$ cat src/rtl/sram_serial_burst_ctrl.sv
// sram_serial_burst_ctrl: serial header/data in, burst write or burst read of an SRAM macro,
// read words streamed out LSB first on SO.
module sram_serial_burst_ctrl #(
    parameter int DATA_WIDTH = 8,
    parameter int ADDR_WIDTH = 9,
    parameter int LEN_WIDTH  = 4
) (
    input  logic                  CLK,
    input  logic                  BGN,
    input  logic                  SI,
    input  logic                  LOAD_N,
    input  logic [DATA_WIDTH-1:0] PI,
    output logic                  RDY,
    output logic                  BUSY,
    output logic                  D_WE,
    output logic                  CEN,
    output logic                  SO,
    output logic                  SO_VLD,
    output logic [ADDR_WIDTH-1:0] A,
    output logic [DATA_WIDTH-1:0] PO
);
    localparam int HDR_BITS = 1 + ADDR_WIDTH + LEN_WIDTH;
    localparam int CW = $clog2(HDR_BITS > DATA_WIDTH ? HDR_BITS : DATA_WIDTH);

    typedef enum logic [2:0] {S_IDLE, S_HDR, S_WSHF, S_WR, S_RD, S_RCAP, S_RSHF, S_DONE} state_t;

    state_t                r_state, w_state_nxt;
    logic [CW-1:0]         r_cnt;
    logic [HDR_BITS-2:0]   r_hdr;
    logic [DATA_WIDTH-1:0] r_data;
    logic [ADDR_WIDTH-1:0] r_addr;
    logic [LEN_WIDTH-1:0]  r_words;
    logic [HDR_BITS-1:0]   w_hdr_nxt;
    logic                  w_hdr_end, w_word_end, w_step;

    // The final header bit is taken straight from SI, so only HDR_BITS-1 bits need storing.
    assign w_hdr_nxt  = {SI, r_hdr};
    assign w_hdr_end  = r_cnt == CW'(HDR_BITS - 1);
    assign w_word_end = r_cnt == CW'(DATA_WIDTH - 1);
    assign w_step     = (r_state == S_WR || (r_state == S_RSHF && w_word_end)) && r_words != '0;

    always_ff @(posedge CLK or negedge BGN) begin
        if (!BGN)
            r_state <= S_IDLE;
        else
            r_state <= w_state_nxt;
    end

    always_comb begin
        w_state_nxt = r_state;
        case (r_state)
            S_IDLE:  w_state_nxt = LOAD_N ? S_IDLE : S_HDR;
            S_HDR:   w_state_nxt = !w_hdr_end ? S_HDR : (w_hdr_nxt[0] ? S_WSHF : S_RD);
            S_WSHF:  w_state_nxt = w_word_end ? S_WR : S_WSHF;
            S_WR:    w_state_nxt = r_words == '0 ? S_DONE : S_WSHF;
            S_RD:    w_state_nxt = S_RCAP;
            S_RCAP:  w_state_nxt = S_RSHF;
            S_RSHF:  w_state_nxt = !w_word_end ? S_RSHF : (r_words == '0 ? S_DONE : S_RD);
            S_DONE:  w_state_nxt = LOAD_N ? S_IDLE : S_DONE;
            default: w_state_nxt = S_IDLE;
        endcase
    end

    always_comb begin
        RDY    = r_state == S_DONE;
        BUSY   = r_state != S_IDLE && r_state != S_DONE;
        D_WE   = r_state == S_WR;
        CEN    = r_state == S_WR || r_state == S_RD;
        SO_VLD = r_state == S_RSHF;
        SO     = SO_VLD & r_data[0];
        A      = CEN ? r_addr : '0;
        PO     = D_WE ? r_data : '0;
    end

    always_ff @(posedge CLK or negedge BGN) begin
        if (!BGN) begin
            r_cnt   <= '0;
            r_hdr   <= '0;
            r_data  <= '0;
            r_addr  <= '0;
            r_words <= '0;
        end else begin
            r_cnt <= (w_state_nxt != r_state) ? '0 : r_cnt + CW'(1);
            if (r_state == S_HDR)
                r_hdr <= w_hdr_nxt[HDR_BITS-1:1];
            if (r_state == S_HDR && w_hdr_end) begin
                r_addr  <= w_hdr_nxt[ADDR_WIDTH:1];
                r_words <= w_hdr_nxt[HDR_BITS-1 -: LEN_WIDTH];
            end else if (w_step) begin
                r_addr  <= r_addr + ADDR_WIDTH'(1);
                r_words <= r_words - LEN_WIDTH'(1);
            end
            if (r_state == S_WSHF)
                r_data <= {SI, r_data[DATA_WIDTH-1:1]};
            else if (r_state == S_RCAP)
                r_data <= PI;
            else if (r_state == S_RSHF)
                r_data <= r_data >> 1;
        end
    end
endmodule
$ cat config.mk
export PLATFORM = ihp-sg13g2
export DESIGN_NAME = sram_serial_burst_ctrl
export DESIGN_NICKNAME = d
export VERILOG_FILES = /design/src/rtl/sram_serial_burst_ctrl.sv
export SDC_FILE = /design/constraint.sdc
export NUM_CORES = 1
export LEC_CHECK = 0
export ABC_AREA = 1
export BUFFER_PORTS_ARGS = -buffer_cell sg13g2_buf_2
export CELL_PAD_IN_SITES_DETAIL_PLACEMENT = 1
export CELL_PAD_IN_SITES_GLOBAL_PLACEMENT = 1
export CORE_UTILIZATION = 30
export CTS_BUF_LIST = sg13g2_buf_4
export DETAILED_ROUTE_END_ITERATION = 16
export GPL_TIMING_DRIVEN = 0
export HOLD_SLACK_MARGIN = 0.15
export PLACE_DENSITY_LB_ADDON = 0.3
export SKIP_CTS_REPAIR_TIMING = 1
export SYNTH_ARGS = -nofsm -noshare
export SYNTH_HDL_FRONTEND = slang
export SYNTH_SLANG_ARGS = --single-unit
export TNS_END_PERCENT = 20
$ cat constraint.sdc
create_clock -name CLK -period 2.25 [get_ports CLK]
set_input_delay 0.45 -clock CLK [delete_from_list [all_inputs] [get_ports CLK]]
set_output_delay 0.45 -clock CLK [all_outputs]
set_load 0.02 [all_outputs]
## After elaboration in Yosys (flattened, before gate mapping)

Index checks and enable logic that the tools add are counted.

| word-level totals | value |
|---|---|
| memories | 0 |
| register bits | 41 |
| logic and storage cells | 52 |
| RAM bits | 0 |
| memory bits (read-only) | 0 |
| latch bits | 0 |

| cells by class | value |
|---|---|
| add/subtract/negate cells | 3 |
| divide/modulo/power cells | 0 |
| shift operators | 0 |
| bitwise gates (word level) | 1 |
| equality and inequality tests | 11 |
| reduce and logical (&&, ||, !) cells | 12 |
| mux-type cells | 19 |
| order comparisons | 0 |
| $mul | 0 |

Operators by type and width:

| cell | count |
|---|---|
| two-way mux 8 bit | 4 |
| two-way mux 9 bit | 3 |
| one-hot mux 3 bit (8 select lines) | 1 |
| equality test 3 bit (second input constant) | 4 |
| two-way mux 3 bit | 4 |
| two-way mux 4 bit | 3 |
| adder 9 x 1 -> 9 bit (second input constant) | 1 |
| equality test 3 x 2 -> 1 bit (second input constant) | 2 |
| nonzero test 3 bit | 2 |
| adder 4 x 1 -> 4 bit (second input constant) | 1 |
| equality test 4 x 3 -> 1 bit (second input constant) | 1 |
| equality test 4 bit (second input constant) | 1 |
| logical AND 1 bit | 4 |
| logical NOT 4 bit | 1 |
| two-way mux 2 bit | 2 |
| nonzero test 4 bit | 1 |
| subtractor 4 x 1 -> 4 bit (second input constant) | 1 |
| equality test 3 x 1 -> 1 bit (second input constant) | 1 |
| logical NOT 3 bit | 1 |
| inequality test 3 bit | 1 |
| inequality test 3 bit (second input constant) | 1 |
| logical OR 1 bit | 2 |
| two-way mux 1 bit | 2 |
| nonzero test 2 bit | 1 |
| AND 1 bit | 1 |

## Depth between registers and ports, before layout

Gate-level depths: netlist (run 1).

| depth | value |
|---|---|
| depth after elaboration | 6 |
| mapped depth | 12 |

## Least setup slack after synthesis (run 1)

No wires, ideal clock.

| path | value |
|---|---|
| path kind | register to output |
| start | register r_state[0] |
| end | output port A[1] |
| cell stages (with the launch flop) | 9 |
| arrival | 1217 ps |
| slack | 583 ps |
| data required time | 1800 ps |
| buffers on the path | 2 |
| cell sequence | dfrbpq_1 > buf_8 > nand2_1 > nor2_1 > inv_1 > buf_1 > nand2_1 > inv_1 > nor2b_1 |

| between the ends | value |
|---|---|
| longest elaborated chain between the ends | 3 |
| elaborated cells between the ends (all ways) | 4 |

RTL lines:

| element | line | source |
|---|---|---|
| from (decl) | 27 | `state_t r_state, w_state_nxt;` |
| from (signal assigned) | 46 | `r_state <= w_state_nxt;` |
| equality test 3 x 2 -> 1 bit | - |  |
| named net D_WE | 15 | `output logic D_WE,` |
| logical OR 1 bit | 68 | `CEN = r_state == S_WR \|\| r_state == S_RD;` |
| named net CEN | 16 | `output logic CEN,` |
| two-way mux 9 bit | 71 | `A = CEN ? r_addr : '0;` |
| to (decl) | 19 | `output logic [ADDR_WIDTH-1:0] A,` |

The timed path passes the listed nets, and every way through them passes these cells.

## Worst setup path after layout (run 1)

| path | value |
|---|---|
| start | register r_state[1] |
| end | output port A[1] |

| between the ends | value |
|---|---|
| longest elaborated chain between the ends | 3 |
| elaborated cells between the ends (all ways) | 4 |

RTL lines:

| element | line |
|---|---|
| equality test 3 x 2 -> 1 bit or equality test 3 bit (tied branches) | 68 |
| logical OR 1 bit (*) | 68 |
| two-way mux 9 bit (*) | 71 |

Every way passes the cells marked *; elsewhere a longest branch is shown, timed or not.

==> out/results.md, run 1 <==
Final layout
• 15.0% — Layout area overhead
• 999 — Fillers
• 16.2% — share of cells above drive strength 1
• 0.00172 mm^2 — area of the multi-input gates
• 366 — number of nets in the finished design
• 0.00201 mm^2 — sequential cell area
• 35.5% — utilization of the core after routing
• 0 — Antenna Cells

Yosys
• 291 — cell count after synthesis
• 41 — post-synthesis register bit count
• 0.00405 mm^2 — cell area after synthesis
• 49.6% — sequential element share of the synthesized area
• 49.6% — Synth top area share
• nand2_1, nor2_1, inv_1 — Synth top cells by count
• 13.9 um^2 — Mapped Avg Cell Area
• dfrbpq_1, nand2_1, nor2_1 — cell types occupying the most area after synthesis
• 26 — number of distinct library cells after synthesis
• 303 — number of nets in the synthesized netlist
• nand2_1 — cell with the most instances after synthesis
• dfrbpq_1 — dominant synthesized flop cell
• dfrbpq_1 — Synth area leader
• 1 — yosys warns

Power
• 28.4% — relative contribution of combinational cells to total power
• 0.00170 W — Internal Power
• 512 mW/mm^2 — total power divided by cell area
• 510 nW — cell leakage power
• 0.000688 W — sw power
• 57.6% — fraction of power consumed by sequential logic
• 0.00380 V — IR drop worst, VDD
• 28.9% — proportion of total power due to net switching
• 14.0% — part of the power in the clock network

Critical path
• 8 — critical path fanouts, max
• r_state[1]$_DFF_PN0_ — source of the critical timing path
• r_addr[0]$_DFFE_PN0P_ — worst reg2reg path endpoint
• 13 — depth of the worst register-to-register path
• flop to primary output — Critical Setup Path Class
• flop — Critical Path Start Type
• 0.43 ns — register-to-register setup slack
• r_state[1]$_DFF_PN0_ — startpoint of the most critical register-to-register path
• 1.80 ns — Worst Path Required
• primary output — CP Capture Type
• 1.50 ns — data arrival time of the critical path

Global route
• 13.8 mm — wire length of the first global-routing pass
• 2215 — number of global-route vias before repair
• 0 — initial antenna violation count
• 9 — maximum number of pins on one net before global-route repair
• 0 — aggregate global routing overflow
• 5.44% — overall global routing resource usage

Hold path
• r_addr[1]$_DFFE_PN0P_ — hold endpoint
• 2 — count of cells along the worst hold path
• flop to flop — worst hold-check path type
• r_addr[1]$_DFFE_PN0P_ — startpoint of the worst hold path

Timing
• 90.3% — worst slew margin relative to its limit
• 0 — pins over their fanout limit
• 0.00363 ns — clock skew after layout
• 0 — total setup violations reported at the end of the flow
• 1.95 ns — time the worst path needs with I/O delays and setup
• 513 MHz — maximum achievable frequency
• 86.7% — final critical-path share of the clock period
• 0 — endpoints failing hold
• no — setup repair after global routing missed its margin
• 0 ns — TNS Setup
• 0.304 ns — final hold slack
• 0.242 ns — Worst-Margin Slew
• 0 — Slew Limit Fails

Die
• 151 um — Vert. Die Dim
• 0 — well tap count
• 35 — number of I/O pins
• 0.0229 mm^2 — Die Footprint
• 0.0131 mm^2 — core region area
• 151 um — width of the chip
• 30 — FP Rows
• 30.9% — starting density of the core

Route
• 5.49 — average vias per placed instance
• 23.4 um — average wire per standard cell
• 8.40 mm — final wirelength
• 0 — DRC
• 76 — number of design-rule violations left by the first detailed-router iteration
• 4 — first drt pass iteration count
• 0 — number of nets still failing antenna checks after routing
• 1971 — vias after detailed routing

Placement
• 6.75 mm — post-DP HPWL
• 0.490 — Final Wtd Congestion
• 34 — I/O Buffers

Clocking
• 0.23 ns — Clock Latency Late Sink
• 9 — number of CTS-inserted buffers
• 41 — Sinks on Clock Net
• 0.05 ns — clock-pin slew of the registers on the worst-case setup and hold paths
• 2 — clock tree buffer depth
• built — CTS tree
• buf_4 — clock tree root driver cell
• 3 — CTS H-tree depth

Flow run
• 0 — number of max-capacitance violations reported

Status
• completed — run status

## power groups by stage
stage / combinational [W] / sequential, W / clock (W)
after floorplan: 0.000476 / 0.00136 / 0
after global placement: 0.000650 / 0.00138 / 0
after detailed placement: 0.000690 / 0.00138 / 0
after CTS: 0.000692 / 0.00137 / 0.000346
after global routing: 0.000776 / 0.00139 / 0.000380
final: 0.000677 / 0.00137 / 0.000334
## how the worst max path moves through the flow
stage	slack [ns]	cells past startpoint	end
floorplan	0.58	8	A[1]
detailed placement	0.42	13	r_addr[7]$_DFFE_PN0P_
global route	0.05	9	A[1]
CTS	0.24	9	A[1]
finish	0.30	9	A[1]
global placement	0.48	8	A[7]
## state kept, by name (all words and copies together) (netlist names)
name and flops:
r_words 4, r_hdr 13, r_data 8, r_state 3, r_cnt 4, r_addr 9
## per-layer routing
metal / vias up / wire, um / global-route usage (%)
Metal4: 0 / 37 / 0
Metal2: 871 / 4720 / 13.6
Metal3: 10 / 3640 / 8.70
Metal5: - / 0 / 0
Metal1: 1090 / - / -
## cells in the final DEF (no fill, tap or decap), types with 3 or more instances in the layout
master	n
a21oi_1	12
a22oi_1	11
buf_1	22
buf_2	35
buf_4	9
dfrbpq_1	41
inv_1	50
nand2_1	55
nand3_1	16
nor2_1	46
nor2_2	3
nor2b_1	11
o21ai_1	24
xnor2_1	3
## stage by stage
stage	total power, W	setup slack [ns]	instance area (um^2)	instances
2_1_floorplan	0.00184	0.583	4050	291
3_3_place_gp	0.00203	0.482	4360	325
3_5_place_dp	0.00207	0.418	4490	343
4_1_cts	0.00241	0.238	4660	359
5_1_grt	0.00255	0.0537	4660	359
6_report	0.00238	0.299	4660	359
## cells by family (layout without fill, tap and decap cells)
logic type / Yosys count / count (layout) / synth area share, %
and+or+nand+nor: 141 / 141 / 27.8
buffers and inverters: 52 / 120 / 7.93
AOI/OAI and AO/OA: 51 / 51 / 12.4
xor gates and xnor gates: 4 / 4 / 1.43
muxes: 2 / 2 / 0.896
DFF: 41 / 41 / 49.6
## area by class of cell
cell class              instances  area share, %
flip-flops and latches         41           43.1
multi-input cells             198           36.9
repair buffers                 52           9.43
inverters                      46           5.57
clock buffers                   9           2.80
plain buffers                   6           1.32
clock inverters                 7          0.818
## worst max-delay path, stage by stage, from the launching register on
cell and delay, ns:
dfrbpq_1 0.26, nand2_1 0.15, nor2_1 0.17, inv_1 0.09
buf_1 0.10, nand2_1 0.08, inv_1 0.06, buf_1 0.15
nor2b_1 0.09, buf_2 0.12
Power figures use the tool's default switching activity.
==> inputs of run 2 (changes only) <==
- CAP_MARGIN: unset -> 20
- CORE_ASPECT_RATIO: unset -> 1.75
==> out/results.md, run 2 (synthesized netlist as in run 1, its figures left out) <==
Route
• 8.91 mm — final wirelength, +6.0%
• 0 — DRC, unchanged
• 0 — number of nets still failing antenna checks after routing, unchanged
• 81 — number of design-rule violations left by the first detailed-router iteration, +6.6%
• 5.77 — average vias per placed instance, +5.1%
• 4 — first drt pass iteration count, unchanged
• 24.9 um — average wire per standard cell, +6.3%
• 2065 — vias after detailed routing, +4.8%

Final layout
• 17.3% — share of cells above drive strength 1, +1.2 points
• 0.00466 mm^2 — summed area of non-filler cells in the final layout, about the same
• 358 — final non-filler cell total, -0.28%
• nand2_1, inv_1, nor2_1 — top library cells by usage in the layout, fill and taps aside
• 365 — number of nets in the finished design, -0.27%
• r_hdr: 13 flops, r_addr: 9 flops, r_data: 8 flops — registers with the highest flip-flop counts
• nand2_1 — commonest non-fill, non-tap cell in the layout
• 13 — Largest register FFs, unchanged
• r_hdr — register ranked first by flip-flop count
• 15.1% — Layout area overhead, about the same
• 0 — Antenna Cells, unchanged

Die
• 189 um — Vert. Die Dim, +25%
• 0.0232 mm^2 — Die Footprint, +1.4%
• 0 — well tap count, unchanged
• 30.7% — starting density of the core, -0.21 points
• 40 — FP Rows, +33%
• 123 um — width of the chip, -19%
• 0.0132 mm^2 — core region area, +0.69%
• 35 — number of I/O pins, unchanged

Global route
• 0 — aggregate global routing overflow, unchanged
• 9 — maximum number of pins on one net before global-route repair, unchanged
• 2191 — number of global-route vias before repair, -1.1%
• 14.4 mm — wire length of the first global-routing pass, +4.3%
• 5.61% — overall global routing resource usage, +0.18 points
• 0 — initial antenna violation count, unchanged

Critical path
• 1.80 ns — Worst Path Required, about the same
• flop to primary output — Critical Setup Path Class
• buffers and inverters — kind of cell adding the most delay to the critical path
• nand2_2 -> nor2_2 -> inv_1 -> buf_1 -> buf_2 -> nand2_1 -> inv_1 -> buf_2 -> nor2_1 -> buf_2 — CP Cell Sequence
• dfrbpq_1 — CP max stage cell
• 0.26 ns — slowest cell delay on critical path, about the same
• flop — Critical Path Start Type
• 1.52 ns — data arrival time of the critical path, +0.02 ns
• buf_2 — dominant cell type by count on the critical path
• 8 — critical path fanouts, max, unchanged
• 6 — buffer and inverter count on the worst path, +1
• primary output — CP Capture Type

Clocking
• 3 — CTS H-tree depth, unchanged
• 41 — Sinks on Clock Net, unchanged
• 0.24 ns — Clock Latency Late Sink, about the same
• 0.05 ns — clock-pin slew of the registers on the worst-case setup and hold paths, about the same
• built — CTS tree
• 2 — clock tree buffer depth, unchanged
• 9 — number of CTS-inserted buffers, unchanged
• buf_4 — clock tree root driver cell

Placement
• 0.00448 mm^2 — Cell Area, Placed, -0.16%
• 342 — placed cell count, -0.29%
• 7.18 mm — post-DP HPWL, +6.4%
• 0.514 — Final Wtd Congestion, +4.9%
• 34 — I/O Buffers, unchanged

Timing
• 1.97 ns — time the worst path needs with I/O delays and setup, +0.0146 ns
• 90.0% — worst slew margin relative to its limit, -0.32 points
• no — setup repair after global routing missed its margin
• 0 — endpoints failing hold, unchanged
• 0.298 ns — final hold slack, -0.00619 ns
• 0 — total setup violations reported at the end of the flow, unchanged
• 0.00619 ns — clock skew after layout, +0.00256 ns
• 509 MHz — maximum achievable frequency, -0.74%
• 0 — pins over their fanout limit, unchanged
• 87.3% — final critical-path share of the clock period, +0.65 points
• 0.250 ns — Worst-Margin Slew, +0.00810 ns
• 0 — Slew Limit Fails, unchanged

Hold path
• flop to flop — worst hold-check path type

Power
• 521 mW/mm^2 — total power divided by cell area, +1.9%
• 514 nW — cell leakage power, +0.81%
• 0.00545 V — IR drop worst, VDD, +43%

Flow run
• 0 — number of max-capacitance violations reported, unchanged

Status
• completed — run status

-- run 2: changes by cell type in the layout (fill, tap and decap cells not counted), sizes merged --
cell / delta
buf: -1
-- run 2: cell type report --
type,instances,area (um^2)
Buffer,6,61.7
Multi-Input combinational cell,198,1730
Sequential cell,41,2010
Clock inverter,7,38.1
Inverter,46,259
Fill cell,1009,8550
Clock buffer,9,131
Timing Repair Buffer,51,435
-- run 2: per-layer routing --
layer / part of all wire [%] / routed length [um] / track usage [%]
Metal5: 0 / 0 / 0
Metal4: 2.1 / 184 / 0.242
Metal3: 39 / 3430 / 7.36
Metal2: 59 / 5290 / 16.0
-- run 2: metrics by stage --
step	total power (W)	setup TNS, ns	utilization, %	setup WS, ns
finish	0.00243	0	35.3	0.285
global route	0.00259	0	35.3	0.0686
CTS	0.00244	-0.125	35.2	-0.0296
detailed placement	0.00210	0	33.9	0.238
global placement	0.00205	0	33.0	0.471
floorplan	0.00184	0	-	0.583
-- run 2: report_power, final --
| group | internal (W) | total, W | switching [W] |
|---|---|---|---|
| Combinational | 0.000256 | 0.000706 | 0.000450 |
| Clock | 0.000156 | 0.000343 | 0.000186 |
| Sequential | 0.00129 | 0.00138 | 0.0000939 |
| Total | 0.00170 | 0.00243 | 0.000730 |
-- run 2: final timing paths --
path	start	end	slack (ns)	cells past startpoint
min reg2reg	r_hdr[6]$_DFFE_PN0P_	r_hdr[5]$_DFFE_PN0P_	0.30	2
max reg2reg	r_state[1]$_DFF_PN0_	r_addr[5]$_DFFE_PN0P_	0.36	13
max in group asynchronous	BGN	r_addr[7]$_DFFE_PN0P_	1.34	3
min	r_hdr[6]$_DFFE_PN0P_	r_hdr[5]$_DFFE_PN0P_	0.30	2
max	r_state[1]$_DFF_PN0_	A[7]	0.28	10
min in group asynchronous	BGN	r_words[3]$_DFFE_PN0P_	0.58	2
-- run 2: worst min-delay path, stage by stage, from the launching register on --
cell and delay, ns:
dfrbpq_1 0.18, nand2_1 0.04, o21ai_1 0.04
==> inputs of run 3 (changes only) <==
- CORE_MARGIN: unset -> 20
- CORE_UTILIZATION: 30 -> 25
- PLACE_DENSITY_LB_ADDON: 0.3 -> 0.1
==> out/results.md, run 3 (synthesized netlist as in run 1, its figures left out) <==
Power
• 662 nW — cell leakage power, +29%
• 523 mW/mm^2 — total power divided by cell area, +0.26%
• 0.00509 V — IR drop worst, VDD, -6.7%

Placement
• 0.149 ns — worst slack at placement, -0.0890 ns
• 0.00449 mm^2 — Cell Area, Placed, +0.16%
• 0.510 — Final Wtd Congestion, -0.84%
• 7.91 mm — post-DP HPWL, +10%
• 34 — I/O Buffers, unchanged
• 343 — placed cell count, +0.29%

Clocking
• buf_4 — clock tree root driver cell
• 41 — Sinks on Clock Net, unchanged
• 0.05 ns — clock-pin slew of the registers on the worst-case setup and hold paths, about the same
• 2 — clock tree buffer depth, unchanged
• 0.23 ns — Clock Latency Late Sink, about the same
• 9 — number of CTS-inserted buffers, unchanged
• 3 — CTS H-tree depth, unchanged
• built — CTS tree

Timing
• 0.247 ns — Worst-Margin Slew, -0.00287 ns
• 489 MHz — maximum achievable frequency, -3.9%
• 90.9% — final critical-path share of the clock period, +3.6 points
• 0 ns — TNS Setup, unchanged
• 0 — pins over their fanout limit, unchanged
• 0 — total setup violations reported at the end of the flow, unchanged
• no — setup repair after global routing missed its margin
• 0 — endpoints failing hold, unchanged
• 90.1% — worst slew margin relative to its limit, +0.11 points
• 0 — Slew Limit Fails, unchanged
• 2.05 ns — time the worst path needs with I/O delays and setup, +0.0805 ns
• 0.00580 ns — clock skew after layout, -0.000382 ns
• 0.204 ns — fin worst setup slack, -0.0805 ns

Die
• 136 um — width of the chip, +11%
• 0.0284 mm^2 — Die Footprint, +22%
• 35 — number of I/O pins, unchanged
• 43 — FP Rows, +7.5%
• 0.0156 mm^2 — core region area, +18%
• 0 — well tap count, unchanged
• 26.0% — starting density of the core, -4.7 points
• 208 um — Vert. Die Dim, +10%

Critical path
• 8 — critical path fanouts, max, unchanged
• 0.32 ns — register-to-register setup slack, -0.04 ns
• flop — Critical Path Start Type
• r_state[1]$_DFF_PN0_ — startpoint of the most critical register-to-register path
• 1.60 ns — data arrival time of the critical path, +0.08 ns
• 1.80 ns — Worst Path Required, about the same
• primary output — CP Capture Type
• flop to primary output — Critical Setup Path Class
• r_addr[5]$_DFFE_PN0P_ — worst reg2reg path endpoint
• 13 — depth of the worst register-to-register path, unchanged

Route
• 4 — first drt pass iteration count, unchanged
• 3.78 mm — Routed Metal3 length, +10%
• 0 — number of nets still failing antenna checks after routing, unchanged
• 5.97 mm — Metal2 routed wirelength after detailed routing, +13%
• 104 um — routed wire length on Metal4, -43%
• 27.4 um — average wire per standard cell, +10%
• 9.85 mm — final wirelength, +11%
• 5.64 — average vias per placed instance, -2.3%
• 0 — DRC, unchanged
• 77 — number of design-rule violations left by the first detailed-router iteration, -4.9%
• 2023 — vias after detailed routing, -2.0%

Final layout
• nand2_1, inv_1, nor2_1 — top library cells by usage in the layout, fill and taps aside
• 29.9% — utilization of the core after routing, -5.4 points
• 0.00173 mm^2 — area of the multi-input gates, unchanged
• 0 — Antenna Cells, unchanged
• 366 — number of nets in the finished design, +0.27%
• 17.3% — share of cells above drive strength 1, -0.048 points
• 1212 — Fillers, +20%
• nand2_1 — commonest non-fill, non-tap cell in the layout
• 15.3% — Layout area overhead
• 0.00201 mm^2 — sequential cell area, unchanged
• 0.00467 mm^2 — summed area of non-filler cells in the final layout, +0.16%
• r_hdr — register ranked first by flip-flop count
• 13 — Largest register FFs, unchanged
• r_hdr: 13 flops, r_addr: 9 flops, r_data: 8 flops — registers with the highest flip-flop counts
• 359 — final non-filler cell total, +0.28%

Global route
• 5.08% — overall global routing resource usage, -0.53 points
• 15.0 mm — wire length of the first global-routing pass, +4.1%
• 9 — maximum number of pins on one net before global-route repair, unchanged
• 0 — aggregate global routing overflow, unchanged
• 2151 — number of global-route vias before repair, -1.8%
• 0 — initial antenna violation count, unchanged

Hold path
• 2 — count of cells along the worst hold path, unchanged
• r_addr[1]$_DFFE_PN0P_ — hold endpoint
• r_addr[1]$_DFFE_PN0P_ — startpoint of the worst hold path
• flop to flop — worst hold-check path type

Flow run
• 0 — number of max-capacitance violations reported, unchanged

Status
• completed — run status

==> run 3: changes by cell type in the layout (fill, tap and decap cells not counted), sizes merged <==
cell  before  now
buf       66   67
==> run 3: worst max-delay path, stage by stage, from the launching register on <==
cell and delay (ns):
dfrbpq_1 0.28, nand2_2 0.11, nor2_2 0.13, inv_1 0.07, buf_1 0.10, buf_2 0.14
nand2_1 0.07, inv_1 0.11, buf_2 0.15, nor2_1 0.08, buf_2 0.12
==> run 3: worst max path at each step <==
stage / start / end / slack [ns] / cells past startpoint
after detailed placement: r_state[1]$_DFF_PN0_ / A[6] / 0.15 / 10
after global placement: r_state[1]$_DFF_PN0_ / A[6] / 0.37 / 8
final: r_state[1]$_DFF_PN0_ / A[6] / 0.20 / 10
after floorplan: r_state[0]$_DFF_PN0_ / A[1] / 0.58 / 8
after global routing: r_state[1]$_DFF_PN0_ / A[5] / 0.02 / 10
after CTS: r_state[1]$_DFF_PN0_ / A[6] / -0.13 / 10
==> run 3: where the power goes <==
group	switching, W	internal [W]
clock	0.000186	0.000157
combinational	0.000459	0.000257
sequential	0.0000941	0.00129
==> run 3: routing by layer <==
layer   vias to the layer above  global-route usage (%)  part of all wire [%]
Metal1                     1094                       -                     -
Metal2                      911                    14.4                    61
Metal3                       18                    6.78                    38
Metal4                        0                       0                   1.1
Metal5                        -                       0                     0
==> run 3: cell type report <==
| type | count | share of cell area, % |
|---|---|---|
| flip-flops and latches | 41 | 43.0 |
| multi-input cells | 198 | 37.0 |
| repair buffers | 52 | 9.48 |
| inverters | 46 | 5.56 |
| clock buffers | 9 | 2.80 |
| plain buffers | 6 | 1.32 |
| clock inverters | 7 | 0.816 |
==> run 3: per-stage QoR <==
step                      total power [W]  hold slack [ns]
after floorplan                   0.00184            0.268
after global placement            0.00208            0.279
after detailed placement          0.00212            0.286
after CTS                         0.00247            0.299
after global routing              0.00260            0.309
final                             0.00244            0.297
